==> src/rtl/u_enc.sv <==
// rtl/u_enc.sv - streaming binary-to-unary (thermometer) encoder with 2-entry skid output
//
// Purpose: accepts a count k and a complement select, emits the W-bit unary
// code (k ones in the low bits, or its bitwise complement). Out-of-range
// requests (k >= W) produce an all-zero code flagged with o_out_err and
// bump a saturating error counter. Output is held in a main register backed
// by a skid register so every handshake path is register-terminated.
//
// Ports:
//   clk          clock, rising edge
//   rst_n        synchronous active-low reset
//   i_in_valid   request valid
//   i_in_k       requested count (legal 0..W-1)
//   i_in_inv     request complement code
//   o_in_ready   encoder can accept a request
//   o_out_valid  output code valid
//   o_out_x      unary code
//   o_out_err    request was out of range (o_out_x is zero)
//   i_out_ready  downstream accepts the output
//   o_err_cnt    saturating count of accepted out-of-range requests

module u_enc #(
  parameter int W                    = 16,
  parameter int P_EMIT_COMPLIMENT_EN = 1,
  localparam int KW                  = $clog2(W + 1)
) (
  input  logic          clk,
  input  logic          rst_n,
  input  logic          i_in_valid,
  input  logic [KW-1:0] i_in_k,
  input  logic          i_in_inv,
  output logic          o_in_ready,
  output logic          o_out_valid,
  output logic [W-1:0]  o_out_x,
  output logic          o_out_err,
  input  logic          i_out_ready,
  output logic [7:0]    o_err_cnt
);

  logic [W-1:0] main_x_q, main_x_d, skid_x_q, skid_x_d;
  logic         main_err_q, main_err_d, skid_err_q, skid_err_d;
  logic         main_valid_q, main_valid_d, skid_valid_q, skid_valid_d;
  logic [7:0]   err_cnt_q, err_cnt_d;

  logic [W-1:0] code;
  logic [W-1:0] enc_x;
  logic         enc_err;
  logic         accept;
  logic         deliver;

  // Encode once on the accept path; the output side only moves stored codes.
  always_comb begin
    code    = '0;
    enc_err = (int'(i_in_k) >= W);
    for (int j = 0; j < W; j++) begin
      code[j] = (j < int'(i_in_k));
    end
    if (enc_err) begin
      enc_x = '0;
    end else if ((P_EMIT_COMPLIMENT_EN != 0) && i_in_inv) begin
      enc_x = ~code;
    end else begin
      enc_x = code;
    end
  end

  // Ready is gated by rst_n so nothing is taken while reset is asserted;
  // otherwise it depends on the skid register alone.
  assign o_in_ready = rst_n & ~skid_valid_q;
  assign accept     = i_in_valid & o_in_ready;
  assign deliver    = main_valid_q & i_out_ready;

  always_comb begin
    main_x_d     = main_x_q;
    main_err_d   = main_err_q;
    main_valid_d = main_valid_q;
    skid_x_d     = skid_x_q;
    skid_err_d   = skid_err_q;
    skid_valid_d = skid_valid_q;
    err_cnt_d    = err_cnt_q;

    if (deliver && skid_valid_q) begin
      // No accept is possible while skid is full, so only the shift happens.
      main_x_d     = skid_x_q;
      main_err_d   = skid_err_q;
      main_valid_d = 1'b1;
      skid_valid_d = 1'b0;
    end else if (accept && (!main_valid_q || deliver)) begin
      main_x_d     = enc_x;
      main_err_d   = enc_err;
      main_valid_d = 1'b1;
    end else begin
      if (deliver) begin
        main_valid_d = 1'b0;
      end
      if (accept) begin
        skid_x_d     = enc_x;
        skid_err_d   = enc_err;
        skid_valid_d = 1'b1;
      end
    end

    if (accept && enc_err && (err_cnt_q != 8'hFF)) begin
      err_cnt_d = err_cnt_q + 8'd1;
    end
  end

  always_ff @(posedge clk) begin
    if (!rst_n) begin
      main_x_q     <= '0;
      main_err_q   <= 1'b0;
      main_valid_q <= 1'b0;
      skid_x_q     <= '0;
      skid_err_q   <= 1'b0;
      skid_valid_q <= 1'b0;
      err_cnt_q    <= 8'd0;
    end else begin
      main_x_q     <= main_x_d;
      main_err_q   <= main_err_d;
      main_valid_q <= main_valid_d;
      skid_x_q     <= skid_x_d;
      skid_err_q   <= skid_err_d;
      skid_valid_q <= skid_valid_d;
      err_cnt_q    <= err_cnt_d;
    end
  end

  assign o_out_valid = main_valid_q;
  assign o_out_x     = main_x_q;
  assign o_out_err   = main_err_q;
  assign o_err_cnt   = err_cnt_q;

endmodule

==> config.mk <==
export PLATFORM = asap7
export DESIGN_NAME = u_enc
export DESIGN_NICKNAME = d
export VERILOG_FILES = /design/src/rtl/u_enc.sv
export SDC_FILE = /design/constraint.sdc
export NUM_CORES = 1
export LEC_CHECK = 0
export BUFFER_PORTS_ARGS = -buffer_cell BUFx3_ASAP7_75t_R
export CORE_MARGIN = 1.5
export CORE_UTILIZATION = 55
export CORNER = WC
export CTS_CLUSTER_SIZE = 16
export DETAILED_ROUTE_END_ITERATION = 10
export HOLD_SLACK_MARGIN = 12.0
export PLACE_DENSITY = 0.79
export SLEW_MARGIN = 40
export SYNTH_ARGS = -nofsm -noshare
export SYNTH_HDL_FRONTEND = slang
export SYNTH_SLANG_ARGS = --single-unit
==> constraint.sdc <==
# times in ps, capacitances in fF
create_clock -name clk -period 610 [get_ports clk]
set_input_delay 183 -clock clk [delete_from_list [all_inputs] [get_ports clk]]
set_output_delay 183 -clock clk [all_outputs]
set_load 2 [all_outputs]
==> Implementation_results.wiki, run 1 <==
{| class="wikitable"
! Metric !! Value
|-
| Register bit count reported by yosys || 44
|-
| RSZ-0062 raised after global routing || false
|-
| Required time of the worst setup path || 427 ps
|-
| Initial Util || 56.80%
|-
| Leakage power || 519.2 nW
|-
| Number of clock sinks || 44
|-
| Ordered list of cells on the worst path || BUFx3 -> AND2x2 -> BUFx3
|-
| Count of synthesis-stage warnings from yosys || 1
|-
| Slew of the pin with the lowest slew margin || 177.9 ps
|-
| Clock root cell || BUFx2_ASAP7_75t_R
|-
| Reg2Reg Setup Slack || 201 ps
|-
| Aggregate global-route resource usage || 5.881%
|-
| Aggregate global routing overflow || 0
|-
| Fmax achieved || 2063 MHz
|-
| Wire length on M3 || 267 µm
|-
| Die Outline Area || 121.9 µm²
|-
| Setup Total Neg Slack || 0 ps
|-
| Hold Path Sink || o_out_x[15]
|-
| Highest-utilization routing layer at the global route stage || M2
|-
| Final HPWL from detailed placement || 425.2 µm
|-
| Kind of start point of the critical path || primary input
|-
| Number of nets produced by synthesis || between 200 and 300
|-
| Worst-case clock skew || 9.023 ps
|-
| Average instance area after synthesis || 0.1283 µm²
|-
| Number of clock buffers inserted by TritonCTS || 5
|-
| M2 Routed Length || 249 µm
|-
| Count of antenna diodes in the layout || 0
|-
| M3 Use GR || 11.15%
|-
| GRT M4 Usage || under 10%
|-
| Depth of the worst register-to-register path || 5
|-
| TritonCTS clock tree || done
|-
| Share of cells above drive strength 1 || ~40%
|-
| Overall power || 0.1260 mW
|-
| Via density per instance || 6.582
|-
| Count of vias placed by the detailed router || 2330
|-
| Fill cell count || ~330
|-
| Clock latency on the worst-skew pair || 82 ps
|-
| Clock-pin transition on the worst setup and hold timing paths || between 60 and 70 ps
|-
| Worst Hold Launch || o_out_x[15]
|-
| # nets final || ~310
|-
| Total power density per cell area || 3233 nW/µm²
|-
| Cts repair resizes || 0
|-
| Number of standard cells after synthesis || 277
|-
| Synth top cells by count || DFFHQNx1_ASAP7_75t_R (44), INVx1_ASAP7_75t_R (36)
|-
| Area of the mapped netlist || roughly 36 µm²
|-
| DRC violations left || 0
|-
| Most used flip-flop cell after synthesis || DFFHQNx1_ASAP7_75t_R
|-
| Max FO, Critical Path || 21
|-
| Tightest Hold Check Type || register to register
|-
| Period utilization || 79.47%
|-
| RD Place Congestion || between 0.5 and 0.6
|-
| Launch instance of the worst register-to-register path || skid_valid_q
|-
| VDD IR max || around 850 µV
|-
| Dominant cell type by count on the critical path || BUFx3_ASAP7_75t_R
|-
| Final Hold Violating Endpoints || 0
|-
| Max cap viols || 0
|-
| Std cell rows || 29
|-
| Share of synthesized flip-flops with an asynchronous set or reset || 0%
|-
| Dpl ws || ~85 ps
|-
| Vias in the first global route || 2058
|-
| Number of port buffers || 36
|-
| Routed wire length || 581 µm
|-
| Die W || 11.04 µm
|-
| Leading cell type by number of instances after synthesis || DFFHQNx1_ASAP7_75t_R
|-
| Data arrival time of the critical path || 302 ps
|-
| Least setup slack across all paths after layout || 125.2 ps
|-
| M2 capacity usage during global routing || a little over an eighth
|-
| Post-CTS Setup Inserts || 0
|-
| Endpoint of the lowest-slack register-to-register path || o_out_x[2]
|-
| Min Tclk post-route || 484.8 ps
|-
| Slowest stage delay, CP || 47 ps
|-
| CTS Hold Bufs || 0
|-
| Synth-to-Final Area Change || 9.598%
|-
| Global-route wire length before repair || about 950 µm
|-
| Largest cells by area after synthesis || DFFHQNx1_ASAP7_75t_R (36%), OA21x2_ASAP7_75t_R (5.5%), XNOR2x2_ASAP7_75t_R (5.4%)
|-
| Initial DRT Pass Iterations || 3
|-
| Relative slew slack || ~44%
|-
| Die Y-Extent || between 10 and 15 µm
|-
| Routed wl M4 || approximately 46 µm
|-
| Worst setup path category || primary input to output port
|-
| Avg WL per Cell || 1.641 µm
|-
| Maximum number of pins on one net before global-route repair || 27
|-
| Cell with the largest stage delay on the worst path || BUFx3_ASAP7_75t_R
|-
| Setup crit end kind || output port
|-
| Library cell with the largest summed area after synthesis || DFFHQNx1_ASAP7_75t_R
|-
| Top Ports || 37
|-
| Hold slack || 78.44 ps
|-
| Area share of the leading cell type in the synthesized netlist || 36.10%
|-
| Number of max-slew violations in the final report || 0
|-
| Share of the yosys chip area belonging to registers || between 30% and 40%
|-
| Unique masters post-synth || 37
|-
| Core occupancy in the finished layout || 62.26%
|-
| Maximum number of buffers from clock root to sink || 2
|-
| Final count of negative-setup-slack endpoints || 0
|-
| Number of antenna-violating nets in the routed design || 0
|-
| Initial detailed-routing violation count || 78
|-
| Outcome || finished, final reports clean
|-
| CTS H-tree depth || 2
|-
| Worst Hold Depth || 1
|-
| Core area || 62.58 µm²
|}
## layer usage
layer	share of wire (%)	vias to the layer above
M2	43	1214
M4	7.9	24
M3	46	119
M5	2.9	0
M6	0	0
M1	-	973
M7	0	-
## through the flow
step	cells	instance area [µm²]
3_3_place_gp	347	38.32
3_5_place_dp	347	38.32
5_1_grt	354	38.96
6_report	354	38.96
2_1_floorplan	277	35.55
4_1_cts	354	38.96
## kinds of logic after synthesis
| group | Yosys count | synth area share [%] |
|---|---|---|
| AO/OA/AOI/OAI | 76 | 26.09 |
| XOR/XNOR | 13 | 5.865 |
| buffers and inverters | 63 | 10.87 |
| flip-flops | 44 | 36.10 |
| AND/OR/NAND/NOR | 81 | 21.08 |
## placed cells by master (no fill, tap or decap)
master / n
OR4x1_ASAP7_75t_R: 3
AOI21x1_ASAP7_75t_R: 6
AND3x1_ASAP7_75t_R: 19
AND4x1_ASAP7_75t_R: 2
AND3x2_ASAP7_75t_R: 1
AND2x2_ASAP7_75t_R: 9
AO21x1_ASAP7_75t_R: 8
BUFx10_ASAP7_75t_R: 1
OR4x2_ASAP7_75t_R: 2
INVx1_ASAP7_75t_R: 36
BUFx2_ASAP7_75t_R: 9
AO32x1_ASAP7_75t_R: 3
XOR2x2_ASAP7_75t_R: 1
BUFx3_ASAP7_75t_R: 36
AND2x4_ASAP7_75t_R: 1
OA222x2_ASAP7_75t_R: 4
OA31x2_ASAP7_75t_R: 1
OA211x2_ASAP7_75t_R: 11
NAND2x1_ASAP7_75t_R: 9
OA22x2_ASAP7_75t_R: 1
OAI22x1_ASAP7_75t_R: 10
NAND2x2_ASAP7_75t_R: 1
AO22x2_ASAP7_75t_R: 1
OA21x2_ASAP7_75t_R: 19
OAI21x1_ASAP7_75t_R: 8
OR3x1_ASAP7_75t_R: 9
NOR2x1_ASAP7_75t_R: 19
NAND3x1_ASAP7_75t_R: 2
AO31x2_ASAP7_75t_R: 1
DFFHQNx1_ASAP7_75t_R: 44
OR2x2_ASAP7_75t_R: 4
XNOR2x2_ASAP7_75t_R: 12
AO221x1_ASAP7_75t_R: 2
AOI211x1_ASAP7_75t_R: 1
## report_power, final
| part | leakage, nW | switching [mW] | total [mW] | internal [mW] |
|---|---|---|---|---|
| Clock | 9.90 | 0.0206 | 0.0338 | 0.0132 |
| Sequential | 113 | 0.00122 | 0.0704 | 0.0691 |
| Combinational | 397 | 0.0112 | 0.0217 | 0.0102 |
| Total | 519 | 0.0329 | 0.126 | 0.0925 |
## sequential cells by signal, indices dropped and copies added, names as in the netlist
name	cells
o_out_x	16
o_out_err	1
skid_x_q	16
o_out_valid	1
skid_err_q	1
o_err_cnt	8
skid_valid_q	1
## worst max path at each step
stage / from / to / slack (ps) / cells after the start
final: rst_n / o_in_ready / 125 / 3
after floorplan: rst_n / o_in_ready / 84 / 4
after global routing: skid_valid_q / o_in_ready / 117 / 2
after global placement: rst_n / o_out_x[15] / 87 / 5
after CTS: rst_n / o_in_ready / 124 / 3
after detailed placement: rst_n / o_out_x[15] / 85 / 5
## final cells by class
type | count | area, µm² | area share (%)
inverters | 36 | 1.575 | 4.042
multi-input cells | 170 | 18.85 | 48.39
flip-flops and latches | 44 | 12.83 | 32.93
repair buffers | 39 | 3.368 | 8.645
well taps | 58 | 1.691 | 4.341
clock buffers | 7 | 0.6415 | 1.647
## critical path, delay by kind of cell
| family | cells | cell delay [ps] |
|---|---|---|
| buf+inv | 2 | 74 |
| simple gates | 1 | 44 |
Note: power is estimated with default switching activity, not from simulation.
==> run 2: changes to the inputs <==
- CORE_UTILIZATION: 55 -> 52
- PLACE_DENSITY: 0.79 -> 0.78
- clock period: 610 -> 410 ps (I/O delays scaled with it)
==> run 2 against run 1 <==
Against the previous run: die area grew 4.2%; total power grew 49%; count of clock-buffer cells in the layout shrank 1; cell area grew 3.5%; wire length grew 2.8%; combinational power grew 59%; non-clock buffer count grew 14; critical endpoint unchanged; largest cell class unchanged; highest routed layer unchanged.
==> Implementation_results.wiki, run 2 (synthesis gave the netlist of run 1 again) <==
{| class="wikitable"
! Metric !! Value
|-
| Outcome || finished, final reports clean
|-
| Via density per instance || 6.447 (-2.0%)
|-
| Share of cells above drive strength 1 || 41.80% (+2.9 points)
|-
| Std cell rows || 30 (+3.4%)
|-
| Min Tclk post-route || 394.4 ps
|-
| CTS H-tree depth || 2 (unchanged)
|-
| Highest-utilization routing layer at the global route stage || M2
|-
| Die Y-Extent || 11.27 µm (+2.1%)
|-
| Initial DRT Pass Iterations || 3 (unchanged)
|-
| CTS Hold Bufs || 0 (unchanged)
|-
| Initial detailed-routing violation count || 70 (-10%)
|-
| Aggregate global-route resource usage || 5.999% (+0.12 points)
|-
| DRC violations left || 0 (unchanged)
|-
| Fmax achieved || 2536 MHz
|-
| Ordered list of cells on the worst path || BUFx3 -> AND2x2 -> BUFx3
|-
| Top Ports || 37 (unchanged)
|-
| Slowest stage delay, CP || 94 ps (+47 ps)
|-
| Non-Filler Cell Area, Final || 40.33 µm² (+3.5%)
|-
| Leakage power || 547.8 nW (+5.5%)
|-
| Vias in the first global route || 2233 (+8.5%)
|-
| Aggregate global routing overflow || 0 (unchanged)
|-
| Depth of the worst register-to-register path || 5 (unchanged)
|-
| M3 Use GR || 11.39% (+0.24 points)
|-
| Number of clock sinks || 44 (unchanged)
|-
| M2 capacity usage during global routing || 13.95% (+0.32 points)
|-
| Final HPWL from detailed placement || 458.8 µm (+7.9%)
|-
| Worst-case clock skew || 8.678 ps (-0.3457 ps)
|-
| Required time of the worst setup path || 287 ps (-140 ps)
|-
| Data arrival time of the critical path || 271 ps (-30 ps)
|-
| Clock root cell || BUFx2_ASAP7_75t_R
|-
| Kind of start point of the critical path || register
|-
| TritonCTS clock tree || done
|-
| Worst Hold Launch || i_in_valid
|-
| Relative slew slack || 57.79% (+13 points)
|-
| Reg2Reg Setup Slack || 32 ps (-169 ps)
|-
| Clock latency on the worst-skew pair || 84 ps (about the same)
|-
| Period utilization || 96.18%
|-
| Count of vias placed by the detailed router || 2392 (+2.7%)
|-
| Endpoint of the lowest-slack register-to-register path || skid_err_q
|-
| Number of antenna-violating nets in the routed design || 0 (unchanged)
|-
| Dominant cell type by count on the critical path || BUFx3_ASAP7_75t_R
|-
| Die W || 11.27 µm (+2.1%)
|-
| Final Hold Violating Endpoints || 0 (unchanged)
|-
| VDD IR max || 1403 µV (+65%)
|-
| Overall power || 0.1882 mW (+49%)
|-
| Total power density per cell area || 4667 nW/µm² (+44%)
|-
| # nets final || 320 (+4.6%)
|-
| Max cap viols || 0 (unchanged)
|-
| Maximum number of buffers from clock root to sink || 2 (unchanged)
|-
| Launch instance of the worst register-to-register path || skid_valid_q
|-
| Final count of negative-setup-slack endpoints || 0 (unchanged)
|-
| Most frequent standard cell in the layout excluding fill and tap cells || DFFHQNx1_ASAP7_75t_R
|-
| Number of max-slew violations in the final report || 0 (unchanged)
|-
| Initial Util || 53.46% (-3.3 points)
|-
| Placed cell area || 39.51 µm² (+3.1%)
|-
| Setup crit end kind || output port
|-
| Worst setup path category || register to output port
|-
| Global-route wire length before repair || 1.006 mm (+6.2%)
|-
| Routed wire length || 597 µm (+2.8%)
|-
| GRT M4 Usage || 2.152% (-0.0039 points)
|-
| Commonest cells after routing, fill and taps aside || DFFHQNx1_ASAP7_75t_R (44), BUFx3_ASAP7_75t_R (40), INVx1_ASAP7_75t_R (36)
|-
| Core area || 66.48 µm² (+6.2%)
|-
| Number of clock buffers inserted by TritonCTS || 5 (unchanged)
|-
| Synth-to-Final Area Change || 13.45%
|-
| Maximum number of pins on one net before global-route repair || 28 (+3.7%)
|-
| Slew of the pin with the lowest slew margin || 135.1 ps (-42.83 ps)
|-
| Cell with the largest stage delay on the worst path || DFFHQNx1_ASAP7_75t_R
|-
| Clock-pin transition on the worst setup and hold timing paths || 63 ps (+2 ps)
|-
| Count of antenna diodes in the layout || 0 (unchanged)
|-
| Die Outline Area || 126.9 µm² (+4.2%)
|-
| Avg WL per Cell || 1.609 µm (-2.0%)
|-
| Setup Total Neg Slack || 0 ps (unchanged)
|-
| Tightest Hold Check Type || primary input to register
|-
| Number of port buffers || 36 (unchanged)
|-
| Worst Hold Depth || 3 (+2)
|-
| Hold Path Sink || o_out_valid
|-
| Max FO, Critical Path || 3 (-86%)
|-
| RD Place Congestion || 0.5510 (+0.55%)
|-
| RSZ-0062 raised after global routing || false
|}
run 2: cell types whose count changed in the layout (fill, tap and decap cells not counted):
cell,before,now
BUFx6f_ASAP7_75t_R,0,3
BUFx4f_ASAP7_75t_R,0,1
BUFx3_ASAP7_75t_R,36,40
BUFx2_ASAP7_75t_R,9,15
BUFx10_ASAP7_75t_R,1,0
INVx3_ASAP7_75t_R,0,1
INVx5_ASAP7_75t_R,0,1
run 2: what timing repair did:
action                                 in CTS  in global routing
resized for setup                           0                  1
endpoints found under the hold margin       0                  0
setup buffers                               1                  1
setup endpoints to repair                   1                  1
run 2: routing by layer:
layer | vias up | wire length [µm]
M5 | 0 | 21
M4 | 20 | 42
M7 | - | 0
M6 | 0 | 0
M2 | 1269 | 251
M1 | 1002 | -
M3 | 101 | 282
run 2: how the worst max path moves through the flow:
stage | cells after the start | start | to | slack (ps)
final | 3 | skid_valid_q | o_in_ready | 16
after floorplan | 4 | rst_n | o_in_ready | 4
after CTS | 3 | skid_valid_q | o_in_ready | 4
after global routing | 3 | skid_valid_q | o_in_ready | 2
after global placement | 5 | i_in_valid | skid_err_q | 17
after detailed placement | 5 | i_in_valid | skid_err_q | 14
run 2: final cells by class:
class / count / area [µm²]
clock buffers: 6 / 0.4811
clock inverters: 2 / 0.1750
well taps: 60 / 1.750
flip-flops and latches: 44 / 12.83
inverters: 36 / 1.575
fillers: 377 / 26.16
multi-input cells: 170 / 18.85
repair buffers: 53 / 4.666
run 2: critical path: cells and delay by family (launching register included):
kind	cells	cell delay (ps)
flops	1	94
buf+inv	2	65
simple gates	1	30
run 2: report_power, final:
group	internal [mW]	switching [mW]
clock	0.0156	0.0334
combinational	0.0168	0.0172
sequential	0.103	0.00171
run 2: metrics by stage:
step | hold slack [ps] | std cells | setup WS (ps) | utilization [%]
final | 67.63 | 371 | 15.65 | 60.66
after global routing | 62.39 | 371 | 2.216 | 60.66
after CTS | 64.77 | 370 | 4.347 | 60.53
after detailed placement | 78.83 | 361 | 14.38 | 59.43
after global placement | 78.38 | 361 | 17.00 | 59.43
after floorplan | 75.72 | 277 | 3.919 | -
==> run 3: changes to the inputs <==
- PLACE_DENSITY: 0.78 -> 0.87
==> run 3 against run 2 <==
Against the previous run: clock skew down 0.39 ps; die area stayed put; clock power grew 23%; first-iteration DRC count rose by 31%.
==> Implementation_results.wiki, run 3 (synthesis gave the netlist of run 1 again) <==
{| class="wikitable"
! Metric !! Value
|-
| Outcome || finished, final reports clean
|-
| Relative slew slack || 50.88% (-6.9 points)
|-
| Maximum number of buffers from clock root to sink || 2 (unchanged)
|-
| Min Tclk post-route || 398.0 ps (+3.644 ps)
|-
| Tightest Hold Check Type || register to register
|-
| Vias in the first global route || 2321 (+3.9%)
|-
| Final Hold Violating Endpoints || 0 (unchanged)
|-
| Die W || 11.27 µm (unchanged)
|-
| Clock share of power || 30.2% (+4.2 points)
|-
| Cell internal pwr || 0.1470 mW (+8.7%)
|-
| Setup Total Neg Slack || 0 ps (unchanged)
|-
| M3 Use GR || 12.69% (+1.3 points)
|-
| Aggregate global routing overflow || 0 (unchanged)
|-
| Post-Place Cells || 361 (unchanged)
|-
| Initial detailed-routing violation count || 92 (+31%)
|-
| Cell with the largest stage delay on the worst path || DFFHQNx1_ASAP7_75t_R
|-
| Buf/Inv on CP || 2 (unchanged)
|-
| Clock latency on the worst-skew pair || 83 ps (about the same)
|-
| Period utilization || 97.07% (+0.89 points)
|-
| Die Y-Extent || 11.27 µm (unchanged)
|-
| Reg2Reg Setup Slack || 29 ps (-3 ps)
|-
| Dpl ws || 15.24 ps (+0.8597 ps)
|-
| Number of antenna-violating nets in the routed design || 0 (unchanged)
|-
| Number of max-slew violations in the final report || 0 (unchanged)
|-
| Hold slack || 76.63 ps (+8.998 ps)
|-
| CTS H-tree depth || 2 (unchanged)
|-
| Final count of negative-setup-slack endpoints || 0 (unchanged)
|-
| RSZ-0062 raised after global routing || false
|-
| Most frequent standard cell in the layout excluding fill and tap cells || DFFHQNx1_ASAP7_75t_R
|-
| Required time of the worst setup path || 287 ps (about the same)
|-
| Slowest stage delay, CP || 96 ps (+2 ps)
|-
| Worst setup path category || register to output port
|-
| Switching component of the power || 0.05213 mW (-0.49%)
|-
| TritonCTS clock tree || done
|-
| Std cell rows || 30 (unchanged)
|-
| Via density per instance || 6.700 (+3.9%)
|-
| Clock-pin transition on the worst setup and hold timing paths || 65 ps (+2 ps)
|-
| Power share of the sequential group || 52.5% (-3.2 points)
|-
| Number of clock buffers inserted by TritonCTS || 5 (unchanged)
|-
| Highest-utilization routing layer at the global route stage || M2
|-
| Final HPWL from detailed placement || 458.9 µm (about the same)
|-
| Share of power burned in combinational logic || 17.4% (-0.9 points)
|-
| Maximum number of pins on one net before global-route repair || 32 (+14%)
|-
| Commonest cells after routing, fill and taps aside || DFFHQNx1_ASAP7_75t_R (44), BUFx3_ASAP7_75t_R (39), INVx1_ASAP7_75t_R (36)
|-
| Synth-to-Final Area Change || 13.99%
|-
| Worst-case clock skew || 8.290 ps (-0.3880 ps)
|-
| Data arrival time of the critical path || 275 ps (+4 ps)
|-
| Global-route wire length before repair || 1.017 mm (+1.1%)
|-
| GRT M4 Usage || 2.055% (-0.096 points)
|-
| Aggregate global-route resource usage || 6.135% (+0.14 points)
|-
| VDD IR max || 1909 µV (+36%)
|-
| Max cap viols || 0 (unchanged)
|-
| Hold Path Sink || o_out_x[15]
|-
| Launch instance of the worst register-to-register path || skid_valid_q
|-
| Family of cells with the greatest summed delay on the critical path || flip-flops
|-
| Slew of the pin with the lowest slew margin || 157.2 ps (+22.10 ps)
|-
| M2 capacity usage during global routing || 13.34% (-0.61 points)
|-
| Top Ports || 37 (unchanged)
|-
| Share of cells above drive strength 1 || 41.61% (-0.19 points)
|-
| Fmax achieved || 2513 MHz (-0.92%)
|-
| Total power density per cell area || 4929 nW/µm² (+5.6%)
|-
| Finished Layout Cells || 370 (-0.27%)
|-
| Clock root cell || BUFx2_ASAP7_75t_R
|-
| Leakage power || 552.6 nW (+0.87%)
|-
| Core area || 66.48 µm² (unchanged)
|-
| Avg WL per Cell || 1.684 µm (+4.6%)
|-
| Die Outline Area || 126.9 µm² (unchanged)
|-
| Kind of start point of the critical path || register
|-
| Max FO, Critical Path || 3 (unchanged)
|-
| Depth of the worst register-to-register path || 6 (+1)
|-
| Number of clock sinks || 44 (unchanged)
|-
| Switching part of the total || 26.10% (-1.7 points)
|-
| Worst Hold Depth || 1 (-2)
|-
| DRC violations left || 0 (unchanged)
|-
| RD Place Congestion || 0.5353 (-2.8%)
|-
| Endpoint of the lowest-slack register-to-register path || skid_x_q[9]
|-
| Setup crit end kind || output port
|-
| Count of vias placed by the detailed router || 2479 (+3.6%)
|-
| Worst Hold Launch || o_out_x[15]
|-
| Initial Util || 53.46% (unchanged)
|-
| Routed wire length || 623 µm (+4.4%)
|-
| Count of antenna diodes in the layout || 0 (unchanged)
|-
| # nets final || 319 (-0.31%)
|-
| Initial DRT Pass Iterations || 2 (-1)
|-
| Number of port buffers || 36 (unchanged)
|-
| Ordered list of cells on the worst path || BUFx3 -> AND2x4 -> BUFx6f
|-
| Least setup slack across all paths after layout || 12.00 ps (-3.644 ps)
|}
[run 3: what timing repair did]
item,in CTS,in global routing
setup buffers,1,0
gates cloned,0,0
hold buffers,0,0
pin swaps,0,0
resized for setup,0,3
setup endpoints to repair,1,1
[run 3: per-stage QoR]
step                      utilization (%)  area (µm²)  power, mW
after global placement              59.32       39.44     0.1429
final                               60.94       40.52     0.1997
after detailed placement            59.32       39.44     0.1433
after global routing                60.94       40.52     0.2050
after CTS                           60.75       40.39     0.1997
after floorplan                         -       35.55     0.1358
[run 3: layer usage]
layer / wire length (µm) / vias to the layer above / share of wire, %
M3: 313 / 129 / 50
M7: 0 / - / 0
M6: 0 / 0 / 0
M4: 55 / 24 / 8.8
M1: - / 1000 / -
M2: 238 / 1326 / 38
M5: 15 / 0 / 2.4
[run 3: area by class of cell]
cell class              instances  area, µm²
well taps                      60      1.750
multi-input cells             170      18.91
clock inverters                 1     0.1021
fillers                       335      25.97
clock buffers                   7     0.7727
repair buffers                 52      4.578
inverters                      36      1.575
flip-flops and latches         44      12.83
[run 3: worst max-delay path by stage]
stage                     depth (start not counted)          end          from  slack [ps]
after CTS                                         3   o_in_ready  skid_valid_q           5
after detailed placement                          6  skid_x_q[7]     i_in_k[4]          15
after global placement                            5  skid_x_q[2]     i_in_k[4]          19
after floorplan                                   4   o_in_ready         rst_n           4
after global routing                              3   o_in_ready  skid_valid_q           1
final                                             3   o_in_ready  skid_valid_q          12
[run 3: power by group through the flow]
stage / combinational [mW] / clock (mW) / sequential (mW)
after global routing: 0.0362 / 0.0637 / 0.105
after detailed placement: 0.0342 / 0 / 0.109
final: 0.0347 / 0.0603 / 0.105
after CTS: 0.0344 / 0.0606 / 0.105
after floorplan: 0.0271 / 0 / 0.109
after global placement: 0.0339 / 0 / 0.109
